File: src/rtl/expr_stream_tx.sv
// expr_stream_tx: serialises a packed digit/operator request into an ASCII "d op d ... d" stream
module expr_stream_tx #(
    parameter int MAX_TERMS = 8,
    parameter int OPW = MAX_TERMS - 1
) (
    input  logic                   clk,
    input  logic                   clr,
    input  logic                   start,
    input  logic [3:0]             n_terms,
    input  logic [4*MAX_TERMS-1:0] digits,
    input  logic [OPW-1:0]         ops,
    output logic [7:0]             out,
    output logic                   out_valid,
    input  logic                   out_ready,
    output logic                   busy,
    output logic                   done,
    output logic                   err
);
    localparam logic [3:0] MT = 4'(MAX_TERMS);
    typedef enum logic [1:0] {IDLE, EMIT_D, EMIT_OP} state_t;
    state_t state;
    logic [3:0] idx, nt_r;
    logic [4*MAX_TERMS-1:0] dig_r, dsh;
    logic [OPW-1:0] ops_r, osh;
    logic bad;
    always_comb begin
        bad = n_terms == 4'd0 || n_terms > MT;
        for (int i = 0; i < MAX_TERMS; i++)
            if (i < int'(n_terms) && digits[4*i +: 4] > 4'd9) bad = 1'b1;
        dsh = dig_r >> (4 * (int'(idx) + 1));
        osh = ops_r >> idx;
    end
    // dsh pre-selects the digit that follows the current operator
    always_ff @(posedge clk or posedge clr) begin
        if (clr) begin
            state     <= IDLE;
            idx       <= 4'd0;
            nt_r      <= 4'd0;
            dig_r     <= '0;
            ops_r     <= '0;
            out       <= 8'h00;
            out_valid <= 1'b0;
            busy      <= 1'b0;
            done      <= 1'b0;
            err       <= 1'b0;
        end else begin
            done <= 1'b0;
            err  <= 1'b0;
            case (state)
                IDLE: if (start) begin
                    dig_r <= digits;
                    ops_r <= ops;
                    nt_r  <= n_terms;
                    idx   <= 4'd0;
                    if (bad) err <= 1'b1;
                    else begin
                        state     <= EMIT_D;
                        out       <= 8'h30 + {4'h0, digits[3:0]};
                        out_valid <= 1'b1;
                        busy      <= 1'b1;
                    end
                end
                EMIT_D: if (out_ready) begin
                    if (idx == nt_r - 4'd1) begin
                        state     <= IDLE;
                        out       <= 8'h00;
                        out_valid <= 1'b0;
                        busy      <= 1'b0;
                        done      <= 1'b1;
                    end else begin
                        state <= EMIT_OP;
                        out   <= osh[0] ? 8'h2A : 8'h2B;
                    end
                end
                EMIT_OP: if (out_ready) begin
                    idx   <= idx + 4'd1;
                    state <= EMIT_D;
                    out   <= 8'h30 + {4'h0, dsh[3:0]};
                end
                default: state <= IDLE;
            endcase
        end
    end
endmodule

File: config.mk
export PLATFORM = ihp-sg13g2
export DESIGN_NAME = expr_stream_tx
export DESIGN_NICKNAME = d
export VERILOG_FILES = /design/src/rtl/expr_stream_tx.sv
export SDC_FILE = /design/constraint.sdc
export NUM_CORES = 1
export LEC_CHECK = 0
export ABC_CLOCK_PERIOD_IN_PS = 3600
export CORE_UTILIZATION = 55
export DETAILED_ROUTE_END_ITERATION = 8
export DONT_BUFFER_PORTS = 1
export MAX_ROUTING_LAYER = Metal4
export PLACE_DENSITY = 0.73
export SLEW_MARGIN = 20
export SYNTH_ARGS = -nofsm -noshare
export SYNTH_HDL_FRONTEND = slang
export SYNTH_SLANG_ARGS = --single-unit
File: constraint.sdc
create_clock -name clk -period 3.6 [get_ports clk]
set_input_delay 0.72 -clock clk [delete_from_list [all_inputs] [get_ports clk]]
set_output_delay 0.72 -clock clk [all_outputs]
set_load 0.03 [all_outputs]
After elaboration in Yosys (flattened, before gate mapping)

Index checks and enable logic that the tools add are counted.

Word-level logic and storage cells: 95
Flip-flop bits (word level): 60
Input bits: 47

Muxes and demuxes: 35
Eq/ne operators: 8
Shifts and indexed selects: 2
$lt $le $gt $ge: 17
Reduce and logical (&&, ||, !) cells: 19
Add/subtract/negate cells: 5

Operators with widths:

| kind                                                                        | count |
|---|---|
| 4-bit greater-than comparator, second input constant                        | 9 |
| 8-bit two-way mux                                                           | 4 |
| 32-bit by 7-bit right shift with 4-bit output                               | 1 |
| 8-bit one-hot mux with 3 select lines                                       | 1 |
| 1-bit two-way mux                                                           | 19 |
| 3-bit by 4-bit less-than comparator with 1-bit output, first input constant | 4 |
| 6-bit by 4-bit adder with 7-bit output, first input constant                | 2 |
| 2-bit two-way mux                                                           | 5 |
| 2-bit != test, second input constant                                        | 5 |
| 5-bit AND reduction                                                         | 2 |
| 1-bit logical AND                                                           | 8 |
| 1-bit by 4-bit less-than comparator with 1-bit output, first input constant | 2 |
| 2-bit by 4-bit less-than comparator with 1-bit output, first input constant | 2 |
| 4-bit two-way mux                                                           | 2 |
| 4-bit one-hot mux with 2 select lines                                       | 1 |
| 7-bit by 4-bit right shift with 1-bit output                                | 1 |
| 6-bit two-way mux                                                           | 1 |
| 2-bit one-hot mux with 3 select lines                                       | 1 |
| 4-bit by 1-bit adder with 5-bit output, second input constant               | 1 |
| 4-bit by 1-bit adder with 4-bit output, second input constant               | 1 |
| 4-bit equality test                                                         | 1 |
| 4-bit zero test                                                             | 1 |
| 4-bit AND reduction                                                         | 1 |
| 2-bit nonzero test                                                          | 2 |
| other kinds (9)                                                             | 9 |

Logic depth before layout (Yosys ltp)

Gate-level depths: netlist (run 1).

Word-level depth: 13
Gate-level depth with buffers: 8
Mapped depth without buffers: 6

Worst setup path before layout (run 1)

No wires, ideal clock.

Path kind: input to register
Start: in digits[14]
End: reg out[0]
Library setup time: 0.119 ns
Stages on the path: 7
Path slack: 1.948 ns
Arrival time: 1.532 ns
Path through: o21ai_1 > nor2b_1 > a21oi_1 > a221oi_1 > a22oi_1 > buf_4 > mux2_1

Cells in the longest elaborated chain, start to end: 9

Ends and longest elaborated chain:

| what                                 | line | text |
|---|---|---|
| start: declaration                   | 10   | `input logic [4*MAX_TERMS-1:0] digits,` |
| 4-bit greater-than comparator        | 29   | `if (i < int'(n_terms) && digits[4*i +: 4] > 4'd9) bad = 1'b1;` |
| 1-bit logical AND                    | 29   |  |
| 1-bit two-way mux (5 in series)      | 29   |  |
| 2-bit != test (no source line)       | -    |  |
| 5-bit AND reduction (no source line) | -    |  |
| end signal: assignment               | 58   | `out <= 8'h30 + {4'h0, digits[3:0]};` |
| end signal: assignment               | 72   | `out <= osh[0] ? 8'h2A : 8'h2B;` |
| end signal: assignment               | 78   | `out <= 8'h30 + {4'h0, dsh[3:0]};` |
| end: declaration                     | 12   | `output logic [7:0] out,` |

Every way passes these cells.
A chain may end at the register's enable or synchronous reset.

Worst setup path in the final report (run 1)

Start: in digits[14]
End: reg out[2]

The elaborated chain is that of the path after synthesis.

==> results of run 1 <==
==> worst max-delay path by stage <==
stage | endpoint | slack, ns | from | depth (start not counted)
final | out[2]$_DFFE_PP0P_ | 1.89 | digits[14] | 6
after global routing | out[3]$_DFFE_PP0P_ | 1.77 | digits[10] | 6
after CTS | out[2]$_DFFE_PP0P_ | 1.89 | digits[14] | 6
after detailed placement | out[2]$_DFFE_PP0P_ | 1.66 | digits[14] | 6
after global placement | out[3]$_DFFE_PP0P_ | 1.66 | digits[14] | 6
after floorplan | busy$_DFFE_PP0P_ | 1.73 | clr | 1
==> cell usage after synthesis, drive strengths merged, types with 3 or more instances <==
cell    number  area, um^2
inv         12        65.3
nand2        9        65.3
a21oi        7        63.5
buf         14         127
nor2        12        87.1
o21ai       21         191
mux4         5         191
a21o         5        63.5
nor3         6        61.7
dfrbpq      54        2650
nand2b       3        27.2
nand3        3        27.2
a22oi       12         130
a221oi       3        43.5
and2         5        45.4
mux2        49         891
nor2b        7        63.5
==> registers in the layout, indices dropped and copies added (netlist names) <==
| name | cells |
|---|---|
| out | 6 |
| busy | 1 |
| ops_r | 7 |
| idx | 4 |
| err | 1 |
| done | 1 |
| dig_r | 28 |
| nt_r | 4 |
| state | 2 |
==> area by class of cell <==
type	instances	area share, %
sequential	54	52.4
multi-input combinational	155	40.6
clock buffer	9	2.59
timing repair buffer	18	2.59
inverter	12	1.29
tie	2	0.288
clock inverter	2	0.216
==> worst register-to-register path, stage by stage (launching register included) <==
cell	delay (ns)
dfrbpq_1	0.27
buf_1	0.21
buf_1	0.28
mux2_1	0.22
a22oi_1	0.13
o21ai_1	0.08
a22oi_1	0.09
o21ai_1	0.07
mux2_1	0.12
==> per-layer routing <==
metal / wire length (um) / vias to the layer above / track usage [%]
Metal3: 3670 / 25 / 11.4
Metal1: - / 919 / -
Metal5: 0 / - / -
Metal4: 114 / 0 / 0.257
Metal2: 4290 / 786 / 17.0
==> cell families (layout without fill, tap and decap cells) <==
family	count (synthesis)	count (layout)	synth area share [%]
xor+xnor	3	3	0.890
flops	54	54	54.1
other cells	1	2	0.148
compound gates	48	48	10.0
buf+inv	26	41	3.93
mux	54	54	22.1
simple gates	50	50	8.83
==> through the flow <==
stage | instances | power [uW] | hold slack (ns)
after floorplan | 237 | 1810 | 0.298
after global placement | 241 | 1910 | 0.309
after detailed placement | 241 | 1920 | 0.310
after CTS | 252 | 2140 | 0.324
after global routing | 252 | 2230 | 0.334
final | 252 | 2120 | 0.321
==> power by group <==
part           total (uW)  internal, uW  switching [uW]
combinational         563           333             230
sequential           1340          1190             150
clock                 216          93.8             122
==> out/metrics.yaml, run 1 <==
critPathRequiredTime_ns: 3.72
grt_max_degree: 10
die_w_um: 129
postRouteAntennaNets: 0
drive_above_1_share_pct: 4.37
post-place-ws_ns: 1.66
first_pass_iters: 4
fmaxAchievable_mhz: 586
cts_max_level: 3
cts_resized: 0
rr_worst_depth: 8
synth_area_per_cell_um2: 20.7
syn_inst: 236
placed_area_um2: 4900
setup_tns_ns: 0
ir_worst_vdd_mv: 2.79
max_slew_margin_pct: 86.5
worstHoldEndpoint: "ops_r[6]$_DFFE_PP0P_"
rsz0062_at_grt: "no"
post_drt_wl_per_cell_um: 32.0
p_per_area_nw_per_um2: 420
dp_hpwl_um: 6440
layout_commonest_cell: "dfrbpq_1"
nNetsFinal: 299
crit_chain: "o21ai_1 -> nor2b_1 -> a21oi_1 -> a221oi_1 -> a22oi_1 -> mux2_1"
worstHoldStart: "ops_r[6]$_DFFE_PP0P_"
drv_fanout: 0
crit_fanout: 7
seq_area_um2: 2650
final_area_um2: 5050
dieArea_um2: 16700
final_cell_mix: "54 x dfrbpq_1, 48 x mux2_1, 21 x o21ai_1"
core_um2: 8490
synth_warnings: 1
setup_viol: 0
path_clk_slew_ns: 0.05
slowest_delay_ns: 0.31
remaining_drc_errors: 0
cts-root-buf: "buf_4"
path_delay_family: "compound AO/OA/AOI/OAI gates"
grt_pass1_wl_um: 12300
antenna_cells: 0
seq_area_frac_synth_pct: 54.1
syn_to_final_growth_pct: 3.11
cts.path.max_buffers: 2
fin_crit_sh_pct: 47.4
post-route-min-period_ns: 1.71
p_leak_uw: 0.240
worstSkewPairLatency_ns: 0.24
reg2reg_to: "out[0]$_DFFE_PP0P_"
drt_wl_total_um: 8070
nFillCells: 437
synth_top_flop_cell: "dfrbpq_1"
path_buf_inv: 0
ys_ff_latch: 54
worstReg2RegStart: "idx[0]$_DFFE_PP0P_"
clock-sinks: 54
timing_hold_violations_final: 0
grt_usage_pct: 9.70
cp-start-kind: "input pin"
synthDistinctLibCells: 28
drtIter0Drc: 93
cp-end-kind: "flop"
port_buffers: 0
status: "completed"
path_class: "in -> reg"
slowest_stage: "a22oi_1"
hold_depth: 1
first_global_vias: 1848
num_vias: 1730
worstMarginPinSlew_ns: 0.337
drv_cap: 0
synth_area_um2: 4890
antenna_found_initial: 0
rows: 24
vias_per_cell: 6.87
cts_tree: "built"
hold_buffers: 0
crit_arrival_ns: 1.82
min_path_type: "reg -> reg"
die_h_um: 129
initial_core_util_pct: 57.6
cts_setup_buffers: 0
slew_viol_final: 0
grt_overflow: 0
cts_buffers: 9
final_util_pct: 59.4
gp_congestion: 0.650
postLayoutSetupSlackWorst_ns: 1.89
finalClockSkew_ns: 0.00594
r2r_slack_ns: 2.02
taps: 0
ioPinCount: 59
multi_input_area_um2: 2050
(Power assumes the default switching activity.)
==> inputs of run 2 (changes only) <==
--- a/config.mk
+++ b/config.mk
@@ -5,12 +5,13 @@
 export SDC_FILE = /design/constraint.sdc
 export NUM_CORES = 1
 export LEC_CHECK = 0
-export ABC_CLOCK_PERIOD_IN_PS = 3600
+export ABC_AREA = 1
+export ABC_CLOCK_PERIOD_IN_PS = 1650
 export CORE_UTILIZATION = 55
 export DETAILED_ROUTE_END_ITERATION = 8
 export DONT_BUFFER_PORTS = 1
 export MAX_ROUTING_LAYER = Metal4
-export PLACE_DENSITY = 0.73
+export PLACE_DENSITY = 0.72
 export SLEW_MARGIN = 20
 export SYNTH_ARGS = -nofsm -noshare
 export SYNTH_HDL_FRONTEND = slang
==> constraint.sdc (replaced) <==
create_clock -name clk -period 1.65 [get_ports clk]
set_input_delay 0.33 -clock clk [delete_from_list [all_inputs] [get_ports clk]]
set_output_delay 0.33 -clock clk [all_outputs]
set_load 0.03 [all_outputs]
==> run 2 against run 1 <==
Compared with the run above:
- first-iteration DRC count grew 28%
- worst hold slack worse by 0.12 ns
- utilization fell by 0.18 points
- sequential share of layout area down 3.7 points
- synthesized area up 7.2%
- synthesized cell count up 45%
- largest cell class unchanged
==> out/metrics.yaml, run 2 <==
final_cell_mix: "80 x nand2_1, 54 x dfrbpq_1, 38 x nor2_1"
seq_area_frac_synth_pct: 50.4  # -3.6 points
die_w_um: 133  # +2.6%
nFillCells: 491  # +12%
p_leak_uw: 0.258  # +7.9%
first_global_vias: 2362  # +28%
cts_tree: "built"
synth_comb_area_leader: "simple AND/OR/NAND/NOR gates"
slew_viol_final: 0  # unchanged
setup_tns_ns: 0  # unchanged
cts_setup_buffers: 0  # unchanged
taps: 0  # unchanged
path_clk_slew_ns: 0.05  # about the same
path_class: "reg -> reg"
top_register: "dig_r"
cp-end-kind: "flop"
drtIter0Drc: 119  # +28%
synth-xor-area-share_pct: 1.11  # +0.22 points
cp-start-kind: "flop"
core_um2: 9160  # +7.9%
initial_core_util_pct: 57.2  # -0.38 points
synth_largest_area_cell: "dfrbpq_1"
cts.path.max_buffers: 2  # unchanged
worstHoldStart: "start"
rsz0062_at_grt: "no"
ys_ff_latch: 54  # unchanged
fin_crit_sh_pct: 79.2
grt_overflow: 0  # unchanged
drive_above_1_share_pct: 7.40  # +3.0 points
synthMostInstantiatedCell: "nand2_1"
syn_inst: 342  # +45%
worstReg2RegStart: "idx[0]$_DFFE_PP0P_"
synth_top_flop_cell: "dfrbpq_1"
grt_pass1_wl_um: 14800  # +21%
fmaxAchievable_mhz: 765
yosys.area.top_type_share_pct: 50.4  # -3.6 points
worstSkewPairLatency_ns: 0.24  # about the same
syn_to_final_growth_pct: 3.49
timing_hold_violations_final: 0  # unchanged
dieArea_um2: 17600  # +5.2%
cts-root-buf: "buf_4"
reg.largest.list: "dig_r (28), ops_r (7), out (6)"
reg2reg_to: "out[1]$_DFFE_PP0P_"
synth_area_um2: 5250  # +7.2%
stdcell_count: 365  # +45%
dp_hpwl_um: 7710  # +20%
setup_viol: 0  # unchanged
worstHoldEndpoint: "err$_DFF_PP0_"
grt_use_metal4_pct: 0  # -0.26 points
crit_fanout: 8  # +1
cts_buffers: 9  # unchanged
largest_reg_flops: 28  # unchanged
remaining_drc_errors: 0  # unchanged
vias_per_cell: 6.15  # -10%
min_path_type: "in -> reg"
synth_area_leaders: "dfrbpq_1 50%, nand2_1 11%, mux2_1 8.6%"
hold_buffers: 0  # unchanged
p_per_area_nw_per_um2: 788  # +88%
synth_compound_area_share_pct: 7.82  # -2.2 points
post-route-min-period_ns: 1.31
crit_arrival_ns: 1.42  # -0.40 ns
post_drt_wl_per_cell_um: 25.7  # -20%
critPathRequiredTime_ns: 1.77  # -1.95 ns
grt_max_degree: 9  # -1
drt_wl_total_um: 9380  # +16%
top_usage_layer: "Metal2"
use_metal2_pct: 19.8  # +2.8 points
cts_max_level: 3  # unchanged
worstMarginPinSlew_ns: 0.309  # -0.0285 ns
r2r_slack_ns: 0.34  # -1.68 ns
finalClockSkew_ns: 0.00517  # -0.000771 ns
antenna_found_initial: 0  # unchanged
synth_area_per_cell_um2: 15.3  # -26%
clock-sinks: 54  # unchanged
ioPinCount: 59  # unchanged
synthMuxAreaShare_pct: 8.65  # -13 points
rows: 25  # +4.2%
grt_usage_pct: 10.6  # +0.94 points
synth_warnings: 1  # unchanged
first_pass_iters: 5  # +1
grt_use_metal3_pct: 11.8  # +0.43 points
port_buffers: 0  # unchanged
synthDistinctLibCells: 26  # -7.1%
gp_congestion: 0.639  # -1.6%
yosys.area_share.simple_pct: 25.3  # +16 points
nNetsFinal: 412  # +38%
status: "completed"
die_h_um: 133  # +2.6%
drv_fanout: 0  # unchanged
synth_commonest_cells: "80 x nand2_1, 54 x dfrbpq_1, 38 x nor2_1"
postRouteAntennaNets: 0  # unchanged
drv_cap: 0  # unchanged
num_vias: 2246  # +30%
hold_depth: 2  # +1
rr_worst_depth: 11  # +3
cts_resized: 0  # unchanged
max_slew_margin_pct: 87.7  # +1.1 points
antenna_cells: 0  # unchanged
placed_cells: 354  # +47%
layout_commonest_cell: "nand2_1"
ir_worst_vdd_mv: 6.17  # +120%
## run 2: cell count changes after synthesis, sizes merged, moves of 3 or more
cell	delta
a21o	-5
nor2	+31
a21oi	+18
nor2b	-4
a22oi	-12
nand3	+19
and2	-3
a221oi	-3
mux2	-24
inv	+23
mux4	-5
nand2	+76
## run 2: logic make-up after synthesis
| family | Yosys count |
|---|---|
| AO/OA/AOI/OAI | 44 |
| buffers and inverters | 47 |
| AND/OR/NAND/NOR | 167 |
| other | 1 |
| XOR/XNOR | 4 |
| flip-flops | 54 |
| multiplexers | 25 |
## run 2: through the flow
stage	power, uW	hold WS (ns)	area (um^2)	setup slack, ns	utilization, %
after floorplan	3580	0.266	5250	0.166	-
after global placement	3800	0.280	5290	0.395	57.7
after detailed placement	3830	0.285	5290	0.366	57.7
after CTS	4310	0.188	5430	0.353	59.2
after global routing	4530	0.183	5430	0.215	59.2
final	4280	0.203	5430	0.343	59.2
## run 2: how the worst max path moves through the flow
stage	slack [ns]	from	cells after the start	to
after detailed placement	0.37	idx[1]$_DFFE_PP0P_	10	busy$_DFFE_PP0P_
after floorplan	0.17	clr	1	busy$_DFFE_PP0P_
after global routing	0.22	idx[1]$_DFFE_PP0P_	9	busy$_DFFE_PP0P_
final	0.34	idx[0]$_DFFE_PP0P_	11	out[1]$_DFFE_PP0P_
after CTS	0.35	idx[1]$_DFFE_PP0P_	9	busy$_DFFE_PP0P_
after global placement	0.39	idx[1]$_DFFE_PP0P_	10	busy$_DFFE_PP0P_
## run 2: per-layer routing
metal	routed length (um)	share of wire (%)
Metal3	4200	45
Metal2	4920	52
Metal5	0	0
Metal4	254	2.7
## run 2: final cells by class
cell class,count,area (um^2),area share [%]
clock buffer,9,131,2.41
multi-input combinational,240,2250,41.4
tie,2,14.5,0.267
sequential,54,2650,48.7
clock inverter,2,10.9,0.201
inverter,35,207,3.81
timing repair buffer,23,172,3.18
## run 2: critical path: stages (launching register included)
cell and delay [ns]:
dfrbpq_1 0.27, inv_1 0.19, buf_2 0.14, nand2_1 0.04, nand3_1 0.07, nand2_1 0.05
nand2_1 0.05, a21oi_1 0.14, nor2_1 0.06, nand2_1 0.04, nand3_1 0.09, nand2_1 0.05
## run 2: report_power, final
group | internal, uW | switching [uW]
Combinational | 470 | 574
Sequential | 2440 | 312
Clock | 205 | 273
Total | 3120 | 1160
==> inputs of run 3 (changes only) <==
--- a/config.mk
+++ b/config.mk
@@ -6,7 +6,7 @@
 export NUM_CORES = 1
 export LEC_CHECK = 0
 export ABC_AREA = 1
-export ABC_CLOCK_PERIOD_IN_PS = 1650
+export ABC_CLOCK_PERIOD_IN_PS = 1350
 export CORE_UTILIZATION = 55
 export DETAILED_ROUTE_END_ITERATION = 8
 export DONT_BUFFER_PORTS = 1
==> constraint.sdc (replaced) <==
create_clock -name clk -period 1.35 [get_ports clk]
set_input_delay 0.27 -clock clk [delete_from_list [all_inputs] [get_ports clk]]
set_output_delay 0.27 -clock clk [all_outputs]
set_load 0.03 [all_outputs]
==> run 3 against run 2 <==
Compared with the run above:
- clock power rose by 21%
- non-clock buffer count increased by 5
- fmax increased by 11%
- worst hold slack lost 0.061 ns
- sequential power grew 21%
- combinational power up 25%
- critical path type unchanged
- wire length fell by 1.6%
==> out/metrics.yaml, run 3 (synthesis gave the netlist of run 2 again) <==
grt_usage_pct: 10.6  # unchanged
layout_commonest_cell: "nand2_1"
post-route-min-period_ns: 1.18  # -0.124 ns
multi_input_area_um2: 2260  # +0.32%
postLayoutSetupSlackWorst_ns: 0.167  # -0.176 ns
hold_buffers: 0  # unchanged
switching_power_uw: 1400  # +21%
drv_cap: 0  # unchanged
ioPinCount: 59  # unchanged
die_h_um: 133  # unchanged
cts_buffers: 9  # unchanged
rows: 25  # unchanged
crit_chain: "buf_2 -> nand2_1 -> inv_1 -> nand2_1 -> nand3_1 -> a21oi_1 -> nor2_1 -> nor2_1 -> nand2_1 -> nand3_1 -> nand2_1"
path_clk_slew_ns: 0.05  # about the same
status: "completed"
num_vias: 2195  # -2.3%
cts_setup_buffers: 0  # unchanged
p_leak_uw: 0.254  # -1.8%
use_metal2_pct: 19.2  # -0.54 points
cts-root-buf: "buf_4"
remaining_drc_errors: 0  # unchanged
seq_area_um2: 2650  # about the same
port_buffers: 0  # unchanged
cts.path.max_buffers: 2  # unchanged
antenna_cells: 0  # unchanged
vias_per_cell: 5.93  # -3.6%
nFillCells: 502  # +2.2%
r2r_slack_ns: 0.17  # -0.18 ns
rsz0062_at_grt: "no"
path_class: "reg -> reg"
drive_above_1_share_pct: 10.0  # +2.6 points
top_register: "dig_r"
grt_use_metal4_pct: 0.188  # +0.19 points
ir_worst_vdd_mv: 11.7  # +89%
p_per_area_nw_per_um2: 952  # +21%
power_frac_clock_pct: 11.1  # about the same
core_um2: 9160  # unchanged
timing_hold_violations_final: 0  # unchanged
critPathRequiredTime_ns: 1.47  # -0.30 ns
fmaxAchievable_mhz: 846  # +11%
initial_core_util_pct: 57.2  # unchanged
slowest_stage: "dfrbpq_1"
post_drt_wl_per_cell_um: 24.9  # -2.9%
stdcell_count: 370  # +1.4%
gp_congestion: 0.638  # -0.22%
placed_cells: 359  # +1.4%
drv_fanout: 0  # unchanged
path_delay_family: "simple AND/OR/NAND/NOR gates"
first_global_vias: 2386  # +1.0%
drtIter0Drc: 122  # +2.5%
cp-end-kind: "flop"
max_slew_margin_pct: 89.3  # +1.6 points
dp_hpwl_um: 7590  # -1.6%
cts_tree: "built"
cts_max_level: 3  # unchanged
top_usage_layer: "Metal2"
die_w_um: 133  # unchanged
setup_tns_ns: 0  # unchanged
worstMarginPinSlew_ns: 0.269  # -0.0396 ns
antenna_found_initial: 0  # unchanged
p_sw_share_pct: 26.7  # -0.37 points
cp-start-kind: "flop"
reg.largest.list: "dig_r (28), ops_r (7), out (6)"
syn_to_final_growth_pct: 4.84
cts_resized: 0  # unchanged
grt_max_degree: 9  # unchanged
grt_pass1_wl_um: 14900  # +0.44%
final_cell_mix: "80 x nand2_1, 53 x dfrbpq_1, 38 x nor2_1"
nNetsFinal: 417  # +1.2%
path_buf_inv: 2  # unchanged
p_comb_share_pct: 24.8  # +0.4 points
finalClockSkew_ns: 0.00523  # +0.0000609 ns
crit_fanout: 8  # unchanged
path_common_cell: "nand2_1"
worstReg2RegStart: "idx[0]$_DFFE_PP0P_"
setup_viol: 0  # unchanged
slew_viol_final: 0  # unchanged
postRouteAntennaNets: 0  # unchanged
hold_slack_ns: 0.142  # -0.0609 ns
taps: 0  # unchanged
post-place-ws_ns: 0.126  # -0.241 ns
largest_reg_flops: 28  # unchanged
drt_wl_total_um: 9230  # -1.6%
worstHoldStart: "digits[21]"
grt_overflow: 0  # unchanged
first_pass_iters: 4  # -1
dieArea_um2: 17600  # unchanged
p_int_uw: 3840  # +23%
clock-sinks: 54  # unchanged
worstSkewPairLatency_ns: 0.24  # about the same
slowest_delay_ns: 0.23  # -0.04 ns
grt_use_metal3_pct: 12.1  # +0.26 points
crit_start: "idx[0]$_DFFE_PP0P_"
seqPwrFrac_pct: 64.1  # -0.3 points
fin_crit_sh_pct: 87.6  # +8.4 points
min_path_type: "in -> reg"
crit_arrival_ns: 1.31  # -0.11 ns
## run 3: final timing paths
kind / endpoint / cells after the start
worst max-delay path: out[3]$_DFFE_PP0P_ / 11
worst min-delay path: dig_r[21]$_DFFE_PP0P_ / 2
worst max register to register: out[3]$_DFFE_PP0P_ / 11
worst min register to register: ops_r[1]$_DFFE_PP0P_ / 2
max in group asynchronous: ops_r[3]$_DFFE_PP0P_ / 3
min in group asynchronous: busy$_DFFE_PP0P_ / 1
## run 3: stage by stage
step | power (uW) | area (um^2) | util [%]
3_3_place_gp | 4660 | 5350 | 58.4
6_report | 5240 | 5500 | 60.0
2_1_floorplan | 4380 | 5250 | -
4_1_cts | 5270 | 5490 | 59.9
5_1_grt | 5540 | 5500 | 60.0
3_5_place_dp | 4690 | 5350 | 58.4
## run 3: power groups by stage
stage | sequential (uW) | combinational (uW) | clock, uW
floorplan | 3270 | 1100 | 0
global placement | 3400 | 1270 | 0
detailed placement | 3400 | 1290 | 0
CTS | 3370 | 1300 | 598
global route | 3420 | 1470 | 649
finish | 3350 | 1300 | 581
## run 3: area by class of cell
class	count	area share (%)
Sequential cell	54	48.1
Multi-Input combinational cell	240	41.0
Timing Repair Buffer	28	4.22
Inverter	35	3.79
Clock buffer	9	2.38
Tie cell	2	0.264
Clock inverter	2	0.198
## run 3: metal layers
metal	wire length (um)	part of all wire [%]
Metal5	0	0
Metal4	140	1.5
Metal2	4940	54
Metal3	4140	45
